$ cat src/rtl/nmea_rmc_capture_if.sv
// Bus between the GPS byte stream / readout side and the RMC capture controller.
// The slave modport is the controller; the master modport is the side that feeds it.
interface nmea_rmc_capture_if #(
    parameter int AW = 6
);
    logic [7:0]  rx_data;
    logic        rx_valid;
    logic        rd_lock;
    logic        buf_we;
    logic [AW:0] buf_waddr;
    logic [7:0]  buf_wdata;
    logic        rd_bank;
    logic        frame_valid;
    logic [AW:0] frame_len;
    logic        cksum_err;
    logic        ovf_err;

    modport master (
        output rx_data, rx_valid, rd_lock,
        input  buf_we, buf_waddr, buf_wdata, rd_bank, frame_valid, frame_len,
        input  cksum_err, ovf_err
    );

    modport slave (
        input  rx_data, rx_valid, rd_lock,
        output buf_we, buf_waddr, buf_wdata, rd_bank, frame_valid, frame_len,
        output cksum_err, ovf_err
    );
endinterface

$ cat src/rtl/nmea_rmc_capture_ctrl.sv
// Write-side controller and bank arbiter for a double-banked $GPRMC sentence buffer:
// hunts '$', matches the header, stores the sentence, checks the XOR checksum and swaps banks.
module nmea_rmc_capture_ctrl #(
    parameter int BUF_DEPTH = 64
) (
    input  logic               clk,
    input  logic               rst_n,
    nmea_rmc_capture_if.slave  bus
);
    localparam int AW = $clog2(BUF_DEPTH);
    localparam logic [AW:0] IDX_FULL = (AW+1)'(BUF_DEPTH);
    localparam logic [AW:0] IDX_ONE  = (AW+1)'(1);
    localparam logic [AW:0] IDX_HDR_LAST = (AW+1)'(5);

    localparam logic [2:0] ST_HUNT = 3'd0;
    localparam logic [2:0] ST_HDR  = 3'd1;
    localparam logic [2:0] ST_BODY = 3'd2;
    localparam logic [2:0] ST_CK1  = 3'd3;
    localparam logic [2:0] ST_CK2  = 3'd4;

    localparam logic [7:0] CH_DOLLAR = 8'h24;
    localparam logic [7:0] CH_STAR   = 8'h2A;

    logic [2:0]    state_reg, state_next;
    logic [AW:0]   idx_reg, idx_next;
    logic [7:0]    chk_reg, chk_next;
    logic [3:0]    hi_reg, hi_next;
    logic          hi_ok_reg, hi_ok_next;
    logic          we_reg, we_next;
    logic [AW:0]   waddr_reg, waddr_next;
    logic [7:0]    wdata_reg, wdata_next;
    logic          rd_bank_reg, rd_bank_next;
    logic [AW:0]   len_reg, len_next;
    logic          pend_reg, pend_next;
    logic [AW:0]   plen_reg, plen_next;
    logic          fv_reg, fv_next;
    logic          ck_reg, ck_next;
    logic          ov_reg, ov_next;

    logic          is_dollar;
    logic          frame_good;
    logic [4:0]    lo_dec;

    // Returns {valid, nibble}; only upper-case hex digits are accepted.
    function automatic logic [4:0] hex_val(input logic [7:0] c);
        logic [4:0] r;
        r = 5'd0;
        if (c >= 8'h30 && c <= 8'h39)
            r = {1'b1, 4'(c - 8'h30)};
        else if (c >= 8'h41 && c <= 8'h46)
            r = {1'b1, 4'(c - 8'h37)};
        return r;
    endfunction

    function automatic logic [7:0] hdr_char(input logic [AW:0] i);
        logic [7:0] r;
        case (i)
            (AW+1)'(1): r = 8'h47;  // G
            (AW+1)'(2): r = 8'h50;  // P
            (AW+1)'(3): r = 8'h52;  // R
            (AW+1)'(4): r = 8'h4D;  // M
            (AW+1)'(5): r = 8'h43;  // C
            default:    r = 8'h00;
        endcase
        return r;
    endfunction

    assign is_dollar = bus.rx_valid && (bus.rx_data == CH_DOLLAR);
    assign lo_dec    = hex_val(bus.rx_data);

    // Byte-level parser: decides the write for this byte and the next parse state.
    always_comb begin
        state_next = state_reg;
        idx_next   = idx_reg;
        chk_next   = chk_reg;
        hi_next    = hi_reg;
        hi_ok_next = hi_ok_reg;
        we_next    = 1'b0;
        waddr_next = {~rd_bank_reg, idx_reg[AW-1:0]};
        wdata_next = bus.rx_data;
        frame_good = 1'b0;
        ck_next    = 1'b0;
        ov_next    = 1'b0;

        if (is_dollar) begin
            // A '$' always restarts capture, discarding any partial sentence.
            we_next    = 1'b1;
            waddr_next = {~rd_bank_reg, {AW{1'b0}}};
            idx_next   = IDX_ONE;
            chk_next   = 8'h00;
            state_next = ST_HDR;
        end else if (bus.rx_valid) begin
            case (state_reg)
                ST_HDR: begin
                    if (bus.rx_data == hdr_char(idx_reg)) begin
                        we_next  = 1'b1;
                        chk_next = chk_reg ^ bus.rx_data;
                        idx_next = idx_reg + IDX_ONE;
                        if (idx_reg == IDX_HDR_LAST)
                            state_next = ST_BODY;
                    end else begin
                        state_next = ST_HUNT;
                    end
                end
                ST_BODY, ST_CK1, ST_CK2: begin
                    if (idx_reg == IDX_FULL) begin
                        ov_next    = 1'b1;
                        state_next = ST_HUNT;
                    end else begin
                        we_next  = 1'b1;
                        idx_next = idx_reg + IDX_ONE;
                        if (state_reg == ST_BODY) begin
                            if (bus.rx_data == CH_STAR)
                                state_next = ST_CK1;
                            else
                                chk_next = chk_reg ^ bus.rx_data;
                        end else if (state_reg == ST_CK1) begin
                            {hi_ok_next, hi_next} = hex_val(bus.rx_data);
                            state_next = ST_CK2;
                        end else begin
                            if (hi_ok_reg && lo_dec[4] && ({hi_reg, lo_dec[3:0]} == chk_reg))
                                frame_good = 1'b1;
                            else
                                ck_next = 1'b1;
                            state_next = ST_HUNT;
                        end
                    end
                end
                default: ;
            endcase
        end
    end

    // Bank arbitration: a good frame swaps immediately unless the reader holds its bank.
    always_comb begin
        rd_bank_next = rd_bank_reg;
        len_next     = len_reg;
        pend_next    = pend_reg;
        plen_next    = plen_reg;
        fv_next      = 1'b0;

        if (frame_good) begin
            if (!bus.rd_lock) begin
                rd_bank_next = ~rd_bank_reg;
                len_next     = idx_reg + IDX_ONE;
                fv_next      = 1'b1;
                pend_next    = 1'b0;
            end else begin
                pend_next = 1'b1;
                plen_next = idx_reg + IDX_ONE;
            end
        end else if (is_dollar) begin
            // The held sentence lives in the write bank, which is about to be overwritten.
            pend_next = 1'b0;
        end else if (pend_reg && !bus.rd_lock) begin
            rd_bank_next = ~rd_bank_reg;
            len_next     = plen_reg;
            fv_next      = 1'b1;
            pend_next    = 1'b0;
        end
    end

    always_ff @(posedge clk or negedge rst_n) begin
        if (!rst_n) begin
            state_reg   <= ST_HUNT;
            idx_reg     <= '0;
            chk_reg     <= '0;
            hi_reg      <= '0;
            hi_ok_reg   <= 1'b0;
            we_reg      <= 1'b0;
            waddr_reg   <= '0;
            wdata_reg   <= '0;
            rd_bank_reg <= 1'b0;
            len_reg     <= '0;
            pend_reg    <= 1'b0;
            plen_reg    <= '0;
            fv_reg      <= 1'b0;
            ck_reg      <= 1'b0;
            ov_reg      <= 1'b0;
        end else begin
            state_reg   <= state_next;
            idx_reg     <= idx_next;
            chk_reg     <= chk_next;
            hi_reg      <= hi_next;
            hi_ok_reg   <= hi_ok_next;
            we_reg      <= we_next;
            waddr_reg   <= waddr_next;
            wdata_reg   <= wdata_next;
            rd_bank_reg <= rd_bank_next;
            len_reg     <= len_next;
            pend_reg    <= pend_next;
            plen_reg    <= plen_next;
            fv_reg      <= fv_next;
            ck_reg      <= ck_next;
            ov_reg      <= ov_next;
        end
    end

    assign bus.buf_we      = we_reg;
    assign bus.buf_waddr   = waddr_reg;
    assign bus.buf_wdata   = wdata_reg;
    assign bus.rd_bank     = rd_bank_reg;
    assign bus.frame_valid = fv_reg;
    assign bus.frame_len   = len_reg;
    assign bus.cksum_err   = ck_reg;
    assign bus.ovf_err     = ov_reg;
endmodule

$ cat src/flat_wrapper.sv
// flat-port wrapper written by rule: the top's interface ports become plain ports
module nmea_rmc_capture_ctrl_flat 
#(
    parameter int BUF_DEPTH = 64
)
  (clk, rst_n, bus_rx_data, bus_rx_valid, bus_rd_lock, bus_buf_we, bus_buf_waddr, bus_buf_wdata, bus_rd_bank, bus_frame_valid, bus_frame_len, bus_cksum_err, bus_ovf_err);
  nmea_rmc_capture_if #(.AW(6)) bus_i ();
  input  logic clk;
  input  logic rst_n;
  input wire logic [$bits(bus_i.rx_data)-1:0] bus_rx_data;
  input wire logic [$bits(bus_i.rx_valid)-1:0] bus_rx_valid;
  input wire logic [$bits(bus_i.rd_lock)-1:0] bus_rd_lock;
  output wire logic [$bits(bus_i.buf_we)-1:0] bus_buf_we;
  output wire logic [$bits(bus_i.buf_waddr)-1:0] bus_buf_waddr;
  output wire logic [$bits(bus_i.buf_wdata)-1:0] bus_buf_wdata;
  output wire logic [$bits(bus_i.rd_bank)-1:0] bus_rd_bank;
  output wire logic [$bits(bus_i.frame_valid)-1:0] bus_frame_valid;
  output wire logic [$bits(bus_i.frame_len)-1:0] bus_frame_len;
  output wire logic [$bits(bus_i.cksum_err)-1:0] bus_cksum_err;
  output wire logic [$bits(bus_i.ovf_err)-1:0] bus_ovf_err;
  assign bus_i.rx_data = bus_rx_data;
  assign bus_i.rx_valid = bus_rx_valid;
  assign bus_i.rd_lock = bus_rd_lock;
  assign bus_buf_we = bus_i.buf_we;
  assign bus_buf_waddr = bus_i.buf_waddr;
  assign bus_buf_wdata = bus_i.buf_wdata;
  assign bus_rd_bank = bus_i.rd_bank;
  assign bus_frame_valid = bus_i.frame_valid;
  assign bus_frame_len = bus_i.frame_len;
  assign bus_cksum_err = bus_i.cksum_err;
  assign bus_ovf_err = bus_i.ovf_err;
  nmea_rmc_capture_ctrl #(.BUF_DEPTH(BUF_DEPTH)) u_core (.clk(clk), .rst_n(rst_n), .bus(bus_i));
endmodule
$ cat config.mk
export PLATFORM = ihp-sg13g2
export DESIGN_NAME = nmea_rmc_capture_ctrl_flat
export DESIGN_NICKNAME = d
export VERILOG_FILES = /design/src/rtl/nmea_rmc_capture_if.sv /design/src/rtl/nmea_rmc_capture_ctrl.sv /design/src/flat_wrapper.sv
export SDC_FILE = /design/constraint.sdc
export NUM_CORES = 1
export LEC_CHECK = 0
export BUFFER_PORTS_ARGS = -buffer_cell sg13g2_buf_1
export CAP_MARGIN = 30
export CORE_ASPECT_RATIO = 0.7
export CORE_MARGIN = 20
export CORE_UTILIZATION = 60
export CTS_BUF_LIST = sg13g2_buf_4 sg13g2_buf_8
export DETAILED_ROUTE_END_ITERATION = 6
export PLACE_DENSITY_LB_ADDON = 0.05
export REMOVE_ABC_BUFFERS = 1
export SKIP_LAST_GASP = 1
export SLEW_MARGIN = 10
export SYNTH_ARGS = -nofsm -noshare
export SYNTH_HDL_FRONTEND = slang
export SYNTH_SLANG_ARGS = --single-unit
$ cat constraint.sdc
create_clock -name clk -period 2.04 [get_ports clk]
set_input_delay 0.204 -clock clk [delete_from_list [all_inputs] [get_ports clk]]
set_output_delay 0.204 -clock clk [all_outputs]
set_load 0.005 [all_outputs]
$ cat ihp-sg13g2_excerpts/config.mk
# Excerpt of ihp-sg13g2/config.mk
# A value set with ?= is a default, which the design's own settings replace.
export DONT_USE_CELLS += \
sg13g2_lgcp_1 \
sg13g2_sighold \
sg13g2_slgcp_1 \
sg13g2_dfrbp_2
export CORE_MARGIN ?= 17.5
export PLACE_DENSITY ?= 0.65
export MIN_ROUTING_LAYER    ?= Metal2
export MAX_ROUTING_LAYER    ?= Metal5
$ cat ihp-sg13g2_excerpts/tech.lef
# Excerpt of ihp-sg13g2/lef/sg13g2_tech.lef
LAYER Metal2
  TYPE ROUTING ;
  DIRECTION VERTICAL ;
  PITCH 0.48 ;
  WIDTH 0.20 ;
END Metal2
LAYER Metal3
  TYPE ROUTING ;
  DIRECTION HORIZONTAL ;
  PITCH 0.42 ;
  WIDTH 0.20 ;
END Metal3
LAYER Metal4
  TYPE ROUTING ;
  DIRECTION VERTICAL ;
  PITCH 0.48 ;
  WIDTH 0.20 ;
END Metal4
LAYER Metal5
  TYPE ROUTING ;
  DIRECTION HORIZONTAL ;
  PITCH 0.42 ;
  WIDTH 0.20 ;
END Metal5
# Excerpt of ihp-sg13g2/lef/sg13g2_stdcell.lef
SITE CoreSite
  CLASS CORE ;
  SIZE 0.48 BY 3.78 ;
END CoreSite
$ cat ihp-sg13g2_excerpts/setRC.tcl
# Excerpt of ihp-sg13g2/setRC.tcl
# Resistance in kohm and capacitance in pF, per um of wire. Final timing uses extracted values instead.
set_layer_rc -layer Metal2 -resistance 2.53519E-03 -capacitance 1.69121E-04
set_layer_rc -layer Metal3 -resistance 1.54329E-03 -capacitance 1.82832E-04
set_layer_rc -layer Metal4 -resistance 6.31424E-04 -capacitance 1.66454E-04
set_layer_rc -layer Metal5 -resistance 6.84051E-04 -capacitance 8.57431E-05
set_wire_rc -signal -resistance 2.07259E-03 -capacitance 1.73072E-04
set_wire_rc -clock -resistance 2.48603E-03 -capacitance 1.44812E-04
$ cat ihp-sg13g2_excerpts/cells.lib
/* An excerpt, not the whole library; the values are those that the flow read. It holds, for a
   selection of cell families, the type with the most instances after synthesis of the first run.
   Some cells of the worst setup path after layout of the first run are included. Some of that
   path's arcs have their delay table, in full. Of an arc's conditions, only those that set its
   delay on the path are kept. The other tables are samples, cut to their first index points. Other
   cells, attributes and tables are omitted. */
/* ihp-sg13g2/lib/sg13g2_stdcell_typ_1p20V_25C.lib */
library (sg13g2_stdcell_typ_1p20V_25C) {
  delay_model : table_lookup;
  capacitive_load_unit (1,pf);
  leakage_power_unit : "1pW";
  time_unit : "1ns";
  voltage_unit : "1V";
  input_threshold_pct_fall : 50;
  input_threshold_pct_rise : 50;
  nom_temperature : 25;
  nom_voltage : 1.2;
  output_threshold_pct_fall : 50;
  output_threshold_pct_rise : 50;
  slew_lower_threshold_pct_fall : 20;
  slew_lower_threshold_pct_rise : 20;
  slew_upper_threshold_pct_fall : 80;
  slew_upper_threshold_pct_rise : 80;
  operating_conditions (sg13g2_stdcell_typ_1p20V_25C) {
    process : 1;
    temperature : 25;
    voltage : 1.2;
  }
  lu_table_template (TIMING_DELAY_7x7ds1) {
    variable_1 : input_net_transition;
    variable_2 : total_output_net_capacitance;
  }
  power_lut_template (passive_POWER_7x1ds1) {
    variable_1 : input_transition_time;
  }
  cell (sg13g2_buf_2) {
    area : 9.072;
    pin (X) {
      direction : "output";
      function : "A";
      timing () {
        related_pin : "A";
        timing_sense : positive_unate;
        timing_type : combinational;
        cell_rise (TIMING_DELAY_7x7ds1) {
          index_1 ("0.0186, 0.0966, 0.174, 0.3294, 0.6408, 1.263, 2.5074");
          index_2 ("0.001, 0.0468, 0.078, 0.1296, 0.216, 0.36, 0.6");
          values ( \
            "0.0560683, 0.126202, 0.169967, 0.241918, 0.362315, 0.562233, 0.895548", \
            "0.0935084, 0.164723, 0.20844, 0.280341, 0.400506, 0.601202, 0.934418", \
            "0.117733, 0.190429, 0.234213, 0.306203, 0.42641, 0.626761, 0.960431", \
            "0.152792, 0.229717, 0.272788, 0.344359, 0.46425, 0.664215, 0.997503", \
            "0.200937, 0.287749, 0.330368, 0.401223, 0.520785, 0.719891, 1.05289", \
            "0.26609, 0.368462, 0.411913, 0.48229, 0.601108, 0.800279, 1.13212", \
            "0.354724, 0.48041, 0.528316, 0.600564, 0.719995, 0.917843, 1.24889" \
          );
        }
      }
    }
    pin (A) {
      direction : "input";
      capacitance : 0.00261926;
      rise_capacitance : 0.002663;
      fall_capacitance : 0.00257552;
    }
  }
  cell (sg13g2_dfrbpq_1) {
    area : 48.9888;
    cell_leakage_power : 510.516;
    pin (Q) {
      direction : "output";
      function : "IQ";
    }
    pin (CLK) {
      direction : "input";
      capacitance : 0.00276968;
      rise_capacitance : 0.00296935;
      fall_capacitance : 0.00253673;
      internal_power () {
        rise_power (passive_POWER_7x1ds1) {
          index_1 ("0.0186, 0.0966");
          values ( \
            "0.0110468, 0.0106605" \
          );
        }
      }
    }
    pin (D) {
      direction : "input";
      capacitance : 0.00141962;
      rise_capacitance : 0.00140953;
      fall_capacitance : 0.00142972;
    }
    pin (RESET_B) {
      direction : "input";
      capacitance : 0.00508666;
      rise_capacitance : 0.00509659;
      fall_capacitance : 0.00507838;
    }
    ff (IQ,IQN) {
      clear : "RESET_B'";
      clocked_on : "CLK";
      next_state : "D";
    }
  }
  cell (sg13g2_inv_1) {
    area : 5.4432;
    cell_leakage_power : 63.0032;
    pin (Y) {
      direction : "output";
      function : "!(A)";
    }
    pin (A) {
      direction : "input";
      capacitance : 0.00286745;
      rise_capacitance : 0.0029192;
      fall_capacitance : 0.00281571;
    }
  }
  cell (sg13g2_mux2_1) {
    area : 18.144;
    cell_leakage_power : 246.339;
    pin (X) {
      direction : "output";
      function : "(!S*A0)+(S*A1)";
    }
    pin (A0) {
      direction : "input";
      capacitance : 0.00278055;
      rise_capacitance : 0.00282301;
      fall_capacitance : 0.00273808;
    }
    pin (A1) {
      direction : "input";
      capacitance : 0.00288461;
      rise_capacitance : 0.0029269;
      fall_capacitance : 0.00284232;
    }
    pin (S) {
      direction : "input";
      capacitance : 0.00505031;
      rise_capacitance : 0.00509659;
      fall_capacitance : 0.00500403;
    }
  }
  cell (sg13g2_mux2_2) {
    area : 19.9584;
    pin (X) {
      direction : "output";
      function : "(!S*A0)+(S*A1)";
      timing () {
        related_pin : "S";
        timing_sense : negative_unate;
        timing_type : combinational;
        when : "(A0 * !A1)";
        cell_fall (TIMING_DELAY_7x7ds1) {
          index_1 ("0.0186, 0.0966, 0.174, 0.3294, 0.6408, 1.263, 2.5074");
          index_2 ("0.001, 0.0468, 0.078, 0.1296, 0.216, 0.36, 0.6");
          values ( \
            "0.15996, 0.238554, 0.27659, 0.335951, 0.43254, 0.592519, 0.858846", \
            "0.193317, 0.272163, 0.310003, 0.369416, 0.466192, 0.626262, 0.892759", \
            "0.214624, 0.293276, 0.331283, 0.390525, 0.48729, 0.647503, 0.913652", \
            "0.245266, 0.323874, 0.36169, 0.42102, 0.517797, 0.677954, 0.944068", \
            "0.28999, 0.36845, 0.406695, 0.465923, 0.56268, 0.722743, 0.98889", \
            "0.352524, 0.431608, 0.469421, 0.528779, 0.62552, 0.785975, 1.05203", \
            "0.437078, 0.517357, 0.555379, 0.61486, 0.71183, 0.872073, 1.13843" \
          );
        }
      }
    }
    pin (A0) {
      direction : "input";
      capacitance : 0.00277208;
      rise_capacitance : 0.00281155;
      fall_capacitance : 0.0027326;
    }
    pin (A1) {
      direction : "input";
      capacitance : 0.00287527;
      rise_capacitance : 0.00291488;
      fall_capacitance : 0.00283566;
    }
    pin (S) {
      direction : "input";
      capacitance : 0.00504218;
      rise_capacitance : 0.0050886;
      fall_capacitance : 0.00499575;
    }
  }
  cell (sg13g2_nand2_1) {
    area : 7.2576;
    cell_leakage_power : 81.2456;
    pin (Y) {
      direction : "output";
      function : "!(A*B)";
    }
    pin (A) {
      direction : "input";
      capacitance : 0.00288593;
      rise_capacitance : 0.00292764;
      fall_capacitance : 0.00284422;
    }
    pin (B) {
      direction : "input";
      capacitance : 0.00297812;
      rise_capacitance : 0.00309603;
      fall_capacitance : 0.0028602;
    }
  }
  cell (sg13g2_nor2_1) {
    area : 7.2576;
    cell_leakage_power : 82.9235;
    pin (Y) {
      direction : "output";
      function : "!(A+B)";
    }
    pin (A) {
      direction : "input";
      capacitance : 0.00304068;
      rise_capacitance : 0.00301218;
      fall_capacitance : 0.00306918;
    }
    pin (B) {
      direction : "input";
      capacitance : 0.00291906;
      rise_capacitance : 0.00299277;
      fall_capacitance : 0.00284534;
    }
  }
}
## Yosys cells after proc, flatten, opt, wreduce, memory -nomap -nowiden

Cells that the tools add are included.

| word-level totals | value |
|---|---|
| bits in registers | 58 |
| bits of input ports | 12 |
| output and inout bits | 27 |
| logic and storage cells | 134 |

| cells by class | value |
|---|---|
| add/subtract/negate cells | 3 |
| magnitude comparators | 4 |
| eq/ne operators | 22 |
| mux-type cells | 67 |
| bitwise gates (word level) | 5 |
| reductions and logical operators | 18 |

Operator list:

| cell | count |
|---|---|
| 2-to-1 mux 8 bit | 9 |
| 2-to-1 mux 7 bit | 8 |
| one-hot mux 7 bit (5 select lines) | 1 |
| 2-to-1 mux 1 bit | 34 |
| 2-to-1 mux 3 bit | 8 |
| equality test 8 x 6 -> 1 bit (second input constant) | 2 |
| equality test 8 bit | 2 |
| one-hot mux 8 bit (2 select lines) | 1 |
| equality test 7 x 2 -> 1 bit (second input constant) | 2 |
| equality test 7 x 3 -> 1 bit (second input constant) | 2 |
| one-hot mux 7 bit (2 select lines) | 1 |
| AND reduction 6 bit | 2 |
| 2-to-1 mux 5 bit | 2 |
| >= comparator 8 x 6 -> 1 bit (second input constant) | 1 |
| >= comparator 8 x 7 -> 1 bit (second input constant) | 1 |
| less-or-equal comparator 8 x 6 -> 1 bit (second input constant) | 1 |
| less-or-equal comparator 8 x 7 -> 1 bit (second input constant) | 1 |
| AND reduction 4 bit | 2 |
| XOR 8 bit | 1 |
| adder 7 x 1 -> 7 bit (second input constant) | 1 |
| equality test 7 x 1 -> 1 bit (second input constant) | 1 |
| equality test 7 bit (second input constant) | 1 |
| equality test 3 x 2 -> 1 bit (second input constant) | 2 |
| logical AND 1 bit | 6 |
| other kinds (19) | 27 |

## Depth between registers and ports, before layout

Gate-level depths: netlist of the first run.

| logic depth | value |
|---|---|
| depth in word-level cells | 15 |
| gate-level depth with buffers | 10 |
| gate-level depth less buffers | 8 |

## Least setup slack after synthesis of the first run

No wires, ideal clock.

| timing path | value |
|---|---|
| kind | register to register |
| start point | register u_core.idx_reg[4] |
| end point | register u_core.idx_reg[0] |
| setup time | 0.120 ns |
| arrival time | 1.662 ns |
| data required time | 1.920 ns |
| setup slack | 0.258 ns |
| stages on the path, launching flop included | 9 |
| path buffers | 0 |
| clock period less this slack | 1.782 ns |
| cell sequence | dfrbpq_1 -> nor4_2 -> mux2_2 -> nand3b_1 -> a221oi_1 -> nand3_1 -> o21ai_1 -> mux2_2 -> nand2_1 |

| between the ends | value |
|---|---|
| longest elaborated chain between the ends | 8 |
| elaborated cells on any way between the ends | 14 |
| those cells by class | 9 x eq/ne; 4 x mux; 1 x reduce/logical |

Ends and longest elaborated chain:

| item | line | RTL |
|---|---|---|
| from (decl) | nmea_rmc_capture_ctrl.sv:25 | `logic [AW:0] idx_reg, idx_next;` |
| from (signal assigned) | nmea_rmc_capture_ctrl.sv:182 | `idx_reg <= idx_next;` |
| equality test 7 x 3 -> 1 bit, or another cell as far along | nmea_rmc_capture_ctrl.sv:57 | `case (i)` |
| one-hot mux 7 bit (5 select lines) | nmea_rmc_capture_ctrl.sv:57 |  |
| 2-to-1 mux 8 bit | nmea_rmc_capture_ctrl.sv:93 | `case (state_reg)` |
| 2-to-1 mux 8 bit | nmea_rmc_capture_ctrl.sv:92 | `end else if (bus.rx_valid) begin` |
| 2-to-1 mux 8 bit | nmea_rmc_capture_ctrl.sv:85 | `if (is_dollar) begin` |
| equality test 8 bit | nmea_rmc_capture_ctrl.sv:95 | `if (bus.rx_data == hdr_char(idx_reg)) begin` |
| != test 3 x 1 -> 1 bit (no line) | -- |  |
| AND reduction 4 bit (no line) (*) | -- |  |

Mark *: on every way between the ends. The rest lies on a longest branch, timed or not. The select of a mux whose other input is x is not followed.
A chain may end at the register's enable or synchronous reset.

## Final worst setup path of the first run

| timing path | value |
|---|---|
| start point | register u_core.idx_reg[3] |
| end point | register u_core.idx_reg[0] |

The elaborated chain is that of the path after synthesis.

## Use of the excerpt's cells after synthesis of the first run

Instances and area:

| library cell | count | area of all instances (µm²) |
|---|---|---|
| dfrbpq_1 | 58 | 2841.4 |
| nand2_1 | 39 | 283.0 |
| nor2_1 | 29 | 210.5 |
| mux2_1 | 21 | 381.0 |
| inv_1 | 18 | 98.0 |
| mux2_2 | 2 | 39.9 |
| buf_2 | 1 | 9.1 |
| other types (28) | 163 | 1812.4 |
| total | 331 | 5675.2 |

## Slew, load and delay along the final worst setup path of the first run

Loads are pin plus wire capacitance. Wire resistance can move a delay away from a plain table lookup.

| start of the path | value |
|---|---|
| kind | register to register |
| clock arrival at the launching flip-flop | 0.3303 ns |

Arc by arc:

| library cell | arc | edge in and out | wire delay to the input (ns) | input transition (ns) | load (pF) | cell delay (ns) |
|---|---|---|---|---|---|---|
| dfrbpq_1 | CLK to Q | rise to fall | 0.0000 | 0.0304 | 0.0259 | 0.2202 |
| nor4_2 | A to Y | fall to rise | 0.0001 | 0.0850 | 0.0242 | 0.2718 |
| mux2_2 | S to X | rise to fall | 0.0005 | 0.2541 | 0.0032 | 0.2343 |
| nand3b_1 | A_N to Y | fall to fall | 0.0000 | 0.0376 | 0.0036 | 0.1001 |
| a221oi_1 | A1 to Y | fall to rise | 0.0000 | 0.0655 | 0.0075 | 0.1824 |
| nand3_1 | A to Y | rise to fall | 0.0001 | 0.1590 | 0.0077 | 0.1315 |
| buf_4 | A to X | fall to fall | 0.0001 | 0.1046 | 0.0184 | 0.1146 |
| o21ai_1 | A1 to Y | fall to rise | 0.0004 | 0.0310 | 0.0042 | 0.0940 |
| buf_2 | A to X | rise to rise | 0.0000 | 0.0819 | 0.0452 | 0.1539 |
| mux2_2 | S to X | rise to fall | 0.0007 | 0.1013 | 0.0073 | 0.2054 |
| nand2_1 | B to Y | fall to rise | 0.0001 | 0.0431 | 0.0029 | 0.0406 |

| end of the path | value |
|---|---|
| arrival time | 2.0811 ns |
| data required time | 2.2515 ns |
| setup slack | 0.1704 ns |

==> results.yml, run 1 <==
outcome:
  status: "finished with violations"
  failed_checks: "fanout limit"
worst_setup_path:
  path_class: "flip-flop to flip-flop"
  required_ps: 2250
  crit_fanout: 7
  start_kind: "flip-flop"
  cp_data_arrival_time_ps: 2080
  end_kind: "flip-flop"
sta:
  fin_crit_ps: 1870
  worstMarginPinSlew_ps: 278
  drv_fanout: 1
  relSlewSlack_pct: 88.9
  hold_viol_final: 0
  setup_total_negative_slack_ps: 0
  rsz0062_at_grt: "no"
  finalSetupViolations: 0
  skew_ps: 13.1
  period_share_pct: 91.6
  fmaxAchievable_mhz: 535
  finalMaxSlewViolations: 0
synth:
  syn_avg_cell_area_um2: 17.1
  synth_area_um2: 5680
  syn_inst: 331
  synth_area_leader_cell: "dfrbpq_1"
  netlist.area_leader.share_pct: 50.1
  seq_area_frac_synth_pct: 50.1
  yosys_warnings: 1
  synth_seq_cells: 58
  yosys.cell_types.count: 35
  ys_top_cells_by_area: "dfrbpq_1, mux2_1, nand2_1"
  ys.flop_type: "dfrbpq_1"
worst_hold_path:
  worstHoldPathType: "primary input to flip-flop"
cts:
  cts_buffer_depth: 2
  clk_latency_ps: 340
  clock-sinks: 58
  cts_resized: 0
  clk_pin_slew_ps: 30
  cts_max_level: 4
  cts_tree: "done"
  numCtsBuffers: 17
  cts-root-buf: "buf_4"
floorplanning:
  rows: 20
  die-area_um2: 19000
  die_x_um: 156
  coreArea_um2: 8750
  initial_utilization_pct: 64.9
  taps: 0
  die_h_um: 121
  pin_count: 39
detailed_routing:
  drc_errors: 0
  routed_wl_um: 10600
  wire_per_inst_um: 25.7
  routed_via_density: 6.17
  drtIter0Drc: 122
  dr_total_vias: 2544
  ant_nets: 0
  drt_first_pass_iters: 4
global_routing:
  grt_usage_pct: 8.19
  grt_max_degree: 17
  overflow: 0
  first_global_vias: 2767
  grt_pass1_wl_um: 17000
  antenna_found_initial: 0
cells_and_area:
  stdcell_count: 412
  antenna_cells: 0
  area_growth_pct: 13.3
  fillers: 399
  fin_nets: 420
  drive_gt1_share_pct: 7.28
power:
  vdd_ir_drop_max_v: 0.00734
  power_leakage_uw: 0.182
  p_per_area_nw_per_um2: 502
placed_design:
  place_congestion: 0.487
  portBuffers: 38
  post-place-cells: 388
  place_hpwl_um: 8370
job:
  maxCapViolations: 0
[routing by layer]
layer | GRT usage (%) | vias to the layer above | wire [um] | part of all wire [%]
Metal1 | - | 1343 | - | -
Metal2 | 17.9 | 1166 | 4900 | 46
Metal3 | 15.1 | 35 | 5570 | 53
Metal4 | 0 | 0 | 132 | 1.2
Metal5 | 0 | - | 0 | 0
[cells by family after synthesis]
family,after synthesis,share of synthesized area [%]
and+or+nand+nor,163,26.0
DFF,58,50.1
AOI/OAI and AO/OA,39,7.09
buffers and inverters,32,5.34
muxes,23,7.42
xor gates and xnor gates,16,4.09
[layout make-up]
| class | count | area [um^2] | share of cell area [%] |
|---|---|---|---|
| Clock buffer | 17 | 392 | 6.09 |
| Clock inverter | 6 | 32.7 | 0.508 |
| Inverter | 18 | 98.0 | 1.52 |
| Multi-Input combinational cell | 241 | 2530 | 39.4 |
| Sequential cell | 58 | 2840 | 44.2 |
| Timing Repair Buffer | 72 | 535 | 8.32 |
[cell usage after synthesis, types with 3 or more instances]
library cell,instances
buf_4,5
a221oi_1,4
xnor2_1,11
nand3_1,25
nand2_1,39
mux2_1,21
dfrbpq_1,58
nand3b_1,5
and2_1,11
xor2_1,5
buf_8,4
inv_1,18
nand2b_1,10
a21oi_1,8
buf_1,4
a22oi_1,6
nor4_2,3
a21o_1,3
o21ai_1,17
nor2_1,29
nor3_1,5
nand4_1,10
nor2b_1,13
and4_1,3
[worst max-delay path, stage by stage, from the launching register on]
cell and delay (ps):
dfrbpq_1 220, nor4_2 270, mux2_2 230, nand3b_1 100, a221oi_1 180, nand3_1 130, buf_4 110, o21ai_1 90
buf_2 150, mux2_2 210, nand2_1 40
[cells in the final DEF, fill, tap and decap left out, types with 5 or more instances in the layout]
| master | netlist | layout |
|---|---|---|
| buf_1 | 4 | 68 |
| inv_1 | 18 | 24 |
| and2_1 | 11 | 11 |
| nand3b_1 | 5 | 5 |
| xor2_1 | 5 | 5 |
| o21ai_1 | 17 | 17 |
| nor2b_1 | 13 | 13 |
| nand2_1 | 39 | 39 |
| nand4_1 | 10 | 10 |
| a21oi_1 | 8 | 8 |
| a22oi_1 | 6 | 6 |
| nor2_1 | 29 | 29 |
| nand2b_1 | 10 | 10 |
| xnor2_1 | 11 | 11 |
| mux2_1 | 21 | 21 |
| nor3_1 | 5 | 5 |
| dfrbpq_1 | 58 | 58 |
| nand3_1 | 25 | 25 |
| buf_8 | 4 | 16 |
[timing repair]
action	CTS	global route
hold buffers	0	0
endpoints found under the setup margin	0	3
setup buffers	0	1
hold endpoints to repair	0	0
[path summary, 6_finish.rpt]
check                                                from                                 to  slack, ps  cells past startpoint
hold / removal                             bus_rx_data[0]  u_core.bus.buf_wdata[0]$_DFF_PN0_         30                      1
setup reg to reg            u_core.idx_reg[3]$_DFFE_PN0P_      u_core.idx_reg[0]$_DFFE_PN0P_        170                     10
min in group asynchronous                           rst_n  u_core.bus.buf_waddr[4]$_DFF_PN0_        180                      1
hold reg to reg            u_core.bus.rd_bank$_DFFE_PN0P_  u_core.bus.buf_waddr[6]$_DFF_PN0_        280                      1
max in group asynchronous                           rst_n      u_core.chk_reg[5]$_DFFE_PN0P_       1350                      3
setup / recovery            u_core.idx_reg[3]$_DFFE_PN0P_      u_core.idx_reg[0]$_DFFE_PN0P_        170                     10
[metrics by stage]
stage | hold slack [ps] | worst slack, ps | util (%) | cell area [um^2] | total power [uW]
6_report | 29.4 | 170 | 73.5 | 6430 | 3230
2_1_floorplan | 236 | 116 | - | 5470 | 2120
3_5_place_dp | 276 | 14.5 | 68.5 | 5990 | 2310
4_1_cts | 11.0 | 126 | 73.4 | 6420 | 3250
3_3_place_gp | 254 | 81.6 | 68.5 | 5990 | 2300
5_1_grt | 14.4 | 29.4 | 73.5 | 6430 | 3360
[where the power goes]
group,internal (uW),switching (uW)
clock,599,332
combinational,232,279
sequential,1710,73.2
total,2550,684
(Power assumes the default switching activity.)
==> run 2: changes to the inputs <==
--- a/config.mk
+++ b/config.mk
@@ -13,7 +13,6 @@
 export CTS_BUF_LIST = sg13g2_buf_4 sg13g2_buf_8
 export DETAILED_ROUTE_END_ITERATION = 6
 export PLACE_DENSITY_LB_ADDON = 0.05
-export REMOVE_ABC_BUFFERS = 1
 export SKIP_LAST_GASP = 1
 export SLEW_MARGIN = 10
 export SYNTH_ARGS = -nofsm -noshare
==> run 2 against run 1 <==
The run still ends with fanout limit unresolved. Register-to-register slack hardly changed. Critical path depth is 1 lower. Sequential share of layout area hardly changed. First-iteration DRC count is 7.4% lower. Highest routed layer unchanged.
==> results.yml, run 2 (synthesis gave the netlist of run 1 again) <==
outcome:
  status: "finished with violations"
  failed_checks: "fanout limit"
cells_and_area:
  drive_gt1_share_pct: 6.28
  postLayoutCoreUtil_pct: 73.5
  area_growth_pct: 13.3
  final_common_cell: "buf_1"
  layout_common_cells: "buf_1, dfrbpq_1, nand2_1, nor2_1, nand3_1"
  antenna_cells: 0
  fin_nets: 422
  final_area_um2: 6430
detailed_routing:
  dr_wl_metal3_um: 5390
  wl_metal4_um: 226
  ant_nets: 0
  drt_first_pass_iters: 5
  drtIter0Drc: 113
  routed_wl_um: 10500
  dr_total_vias: 2548
  routed_via_density: 6.15
  drc_errors: 0
  wl_metal2_um: 4930
  wire_per_inst_um: 25.5
worst_setup_path:
  slowest_stage: "nor4_2"
  required_ps: 2250
  cp.depth: 9
  path_class: "flip-flop to flip-flop"
  path_buf_inv: 1
  path_cells: "nor4_2, mux2_2, nand3b_1, a221oi_1, nand3_1, o21ai_1, buf_1, mux2_2, nand2_1"
  crit_fanout: 7
  reg2reg_depth: 9
  cpMostUsedCell: "mux2_2"
  cp_top_family: "simple AND/OR/NAND/NOR gates"
  cp_data_arrival_time_ps: 2080
  crit_path_max_incr_delay_ps: 230
  end_kind: "flip-flop"
  start_kind: "flip-flop"
sta:
  finalSetupViolations: 0
  hold_viol_final: 0
  drv_fanout: 1
  rsz0062_at_grt: "no"
  whs_ps: 35.5
  period_share_pct: 91.8
  skew_ps: 5.87
  setup_total_negative_slack_ps: 0
  fin_crit_ps: 1870
  relSlewSlack_pct: 88.5
  fmaxAchievable_mhz: 534
  finalMaxSlewViolations: 0
  worstMarginPinSlew_ps: 288
global_routing:
  overflow: 0
  antenna_found_initial: 0
  grt_pass1_wl_um: 17400
  first_global_vias: 2765
  grt_usage_pct: 8.30
  grt_max_degree: 17
floorplanning:
  die_h_um: 121
  coreArea_um2: 8750
  rows: 20
  taps: 0
  initial_utilization_pct: 64.9
  die_x_um: 156
  die-area_um2: 19000
  pin_count: 39
cts:
  postCtsHoldBufs: 0
  cts_buffer_depth: 2
  cts_tree: "done"
  clock-sinks: 58
  numCtsBuffers: 17
  clk_pin_slew_ps: 30
  cts_max_level: 4
  cts_resized: 0
  clk_latency_ps: 330
  cts-root-buf: "buf_4"
  postCtsSetupRepairBufs: 0
worst_hold_path:
  worstHoldPathType: "primary input to flip-flop"
  min_path_cells: 1
synth:
  synth_nets: 343
power:
  p_per_area_nw_per_um2: 503
  power_leakage_uw: 0.183
  vdd_ir_drop_max_v: 0.00552
placed_design:
  place_congestion: 0.484
  post_dp_cell_area_um2: 6010
  place_hpwl_um: 8020
  portBuffers: 38
job:
  maxCapViolations: 0
run 2: cell count changes in the layout (fill, tap and decap cells not counted), sizes merged:
| cell | before | now |
|---|---|---|
| buf | 89 | 91 |
run 2: per-stage QoR:
step | total power [uW] | worst slack, ps | cells
after global routing | 3370 | 12.9 | 414
after detailed placement | 2310 | 75.8 | 391
final | 3240 | 166 | 414
after CTS | 3250 | 165 | 414
after global placement | 2300 | 147 | 391
after floorplan | 2180 | 258 | 331
run 2: worst register-to-register path: stages (launching register included):
cell and delay (ps):
dfrbpq_1 220, nor4_2 230, mux2_2 220, nand3b_1 100, a221oi_1 150, nand3_1 220
o21ai_1 150, buf_1 190, mux2_2 210, nand2_1 40
run 2: metal layers:
layer / track usage [%] / share of wire [%]
Metal2: 18.6 / 47
Metal3: 15.0 / 51
Metal4: 0 / 2.1
Metal5: 0 / 0
run 2: final cells by class:
class,count,area [um^2]
inverter,18,98.0
sequential,58,2840
timing repair buffer,74,537
clock buffer,17,392
multi-input combinational,241,2530
clock inverter,6,32.7
fill,393,2310
run 2: power breakdown:
group | internal [uW] | switching, uW
clock | 598 | 333
sequential | 1710 | 75.3
combinational | 231 | 285
run 2: worst paths after layout:
| kind | endpoint | start | slack, ps |
|---|---|---|---|
| setup reg to reg | u_core.idx_reg[0]$_DFFE_PN0P_ | u_core.idx_reg[3]$_DFFE_PN0P_ | 170 |
| max in group asynchronous | u_core.plen_reg[0]$_DFFE_PN0P_ | rst_n | 1320 |
| min in group asynchronous | u_core.bus.buf_wdata[6]$_DFF_PN0_ | rst_n | 260 |
| hold / removal | u_core.bus.buf_wdata[5]$_DFF_PN0_ | bus_rx_data[5] | 40 |
| setup / recovery | u_core.idx_reg[0]$_DFFE_PN0P_ | u_core.idx_reg[3]$_DFFE_PN0P_ | 170 |
| hold reg to reg | u_core.bus.buf_waddr[6]$_DFF_PN0_ | u_core.bus.rd_bank$_DFFE_PN0P_ | 270 |
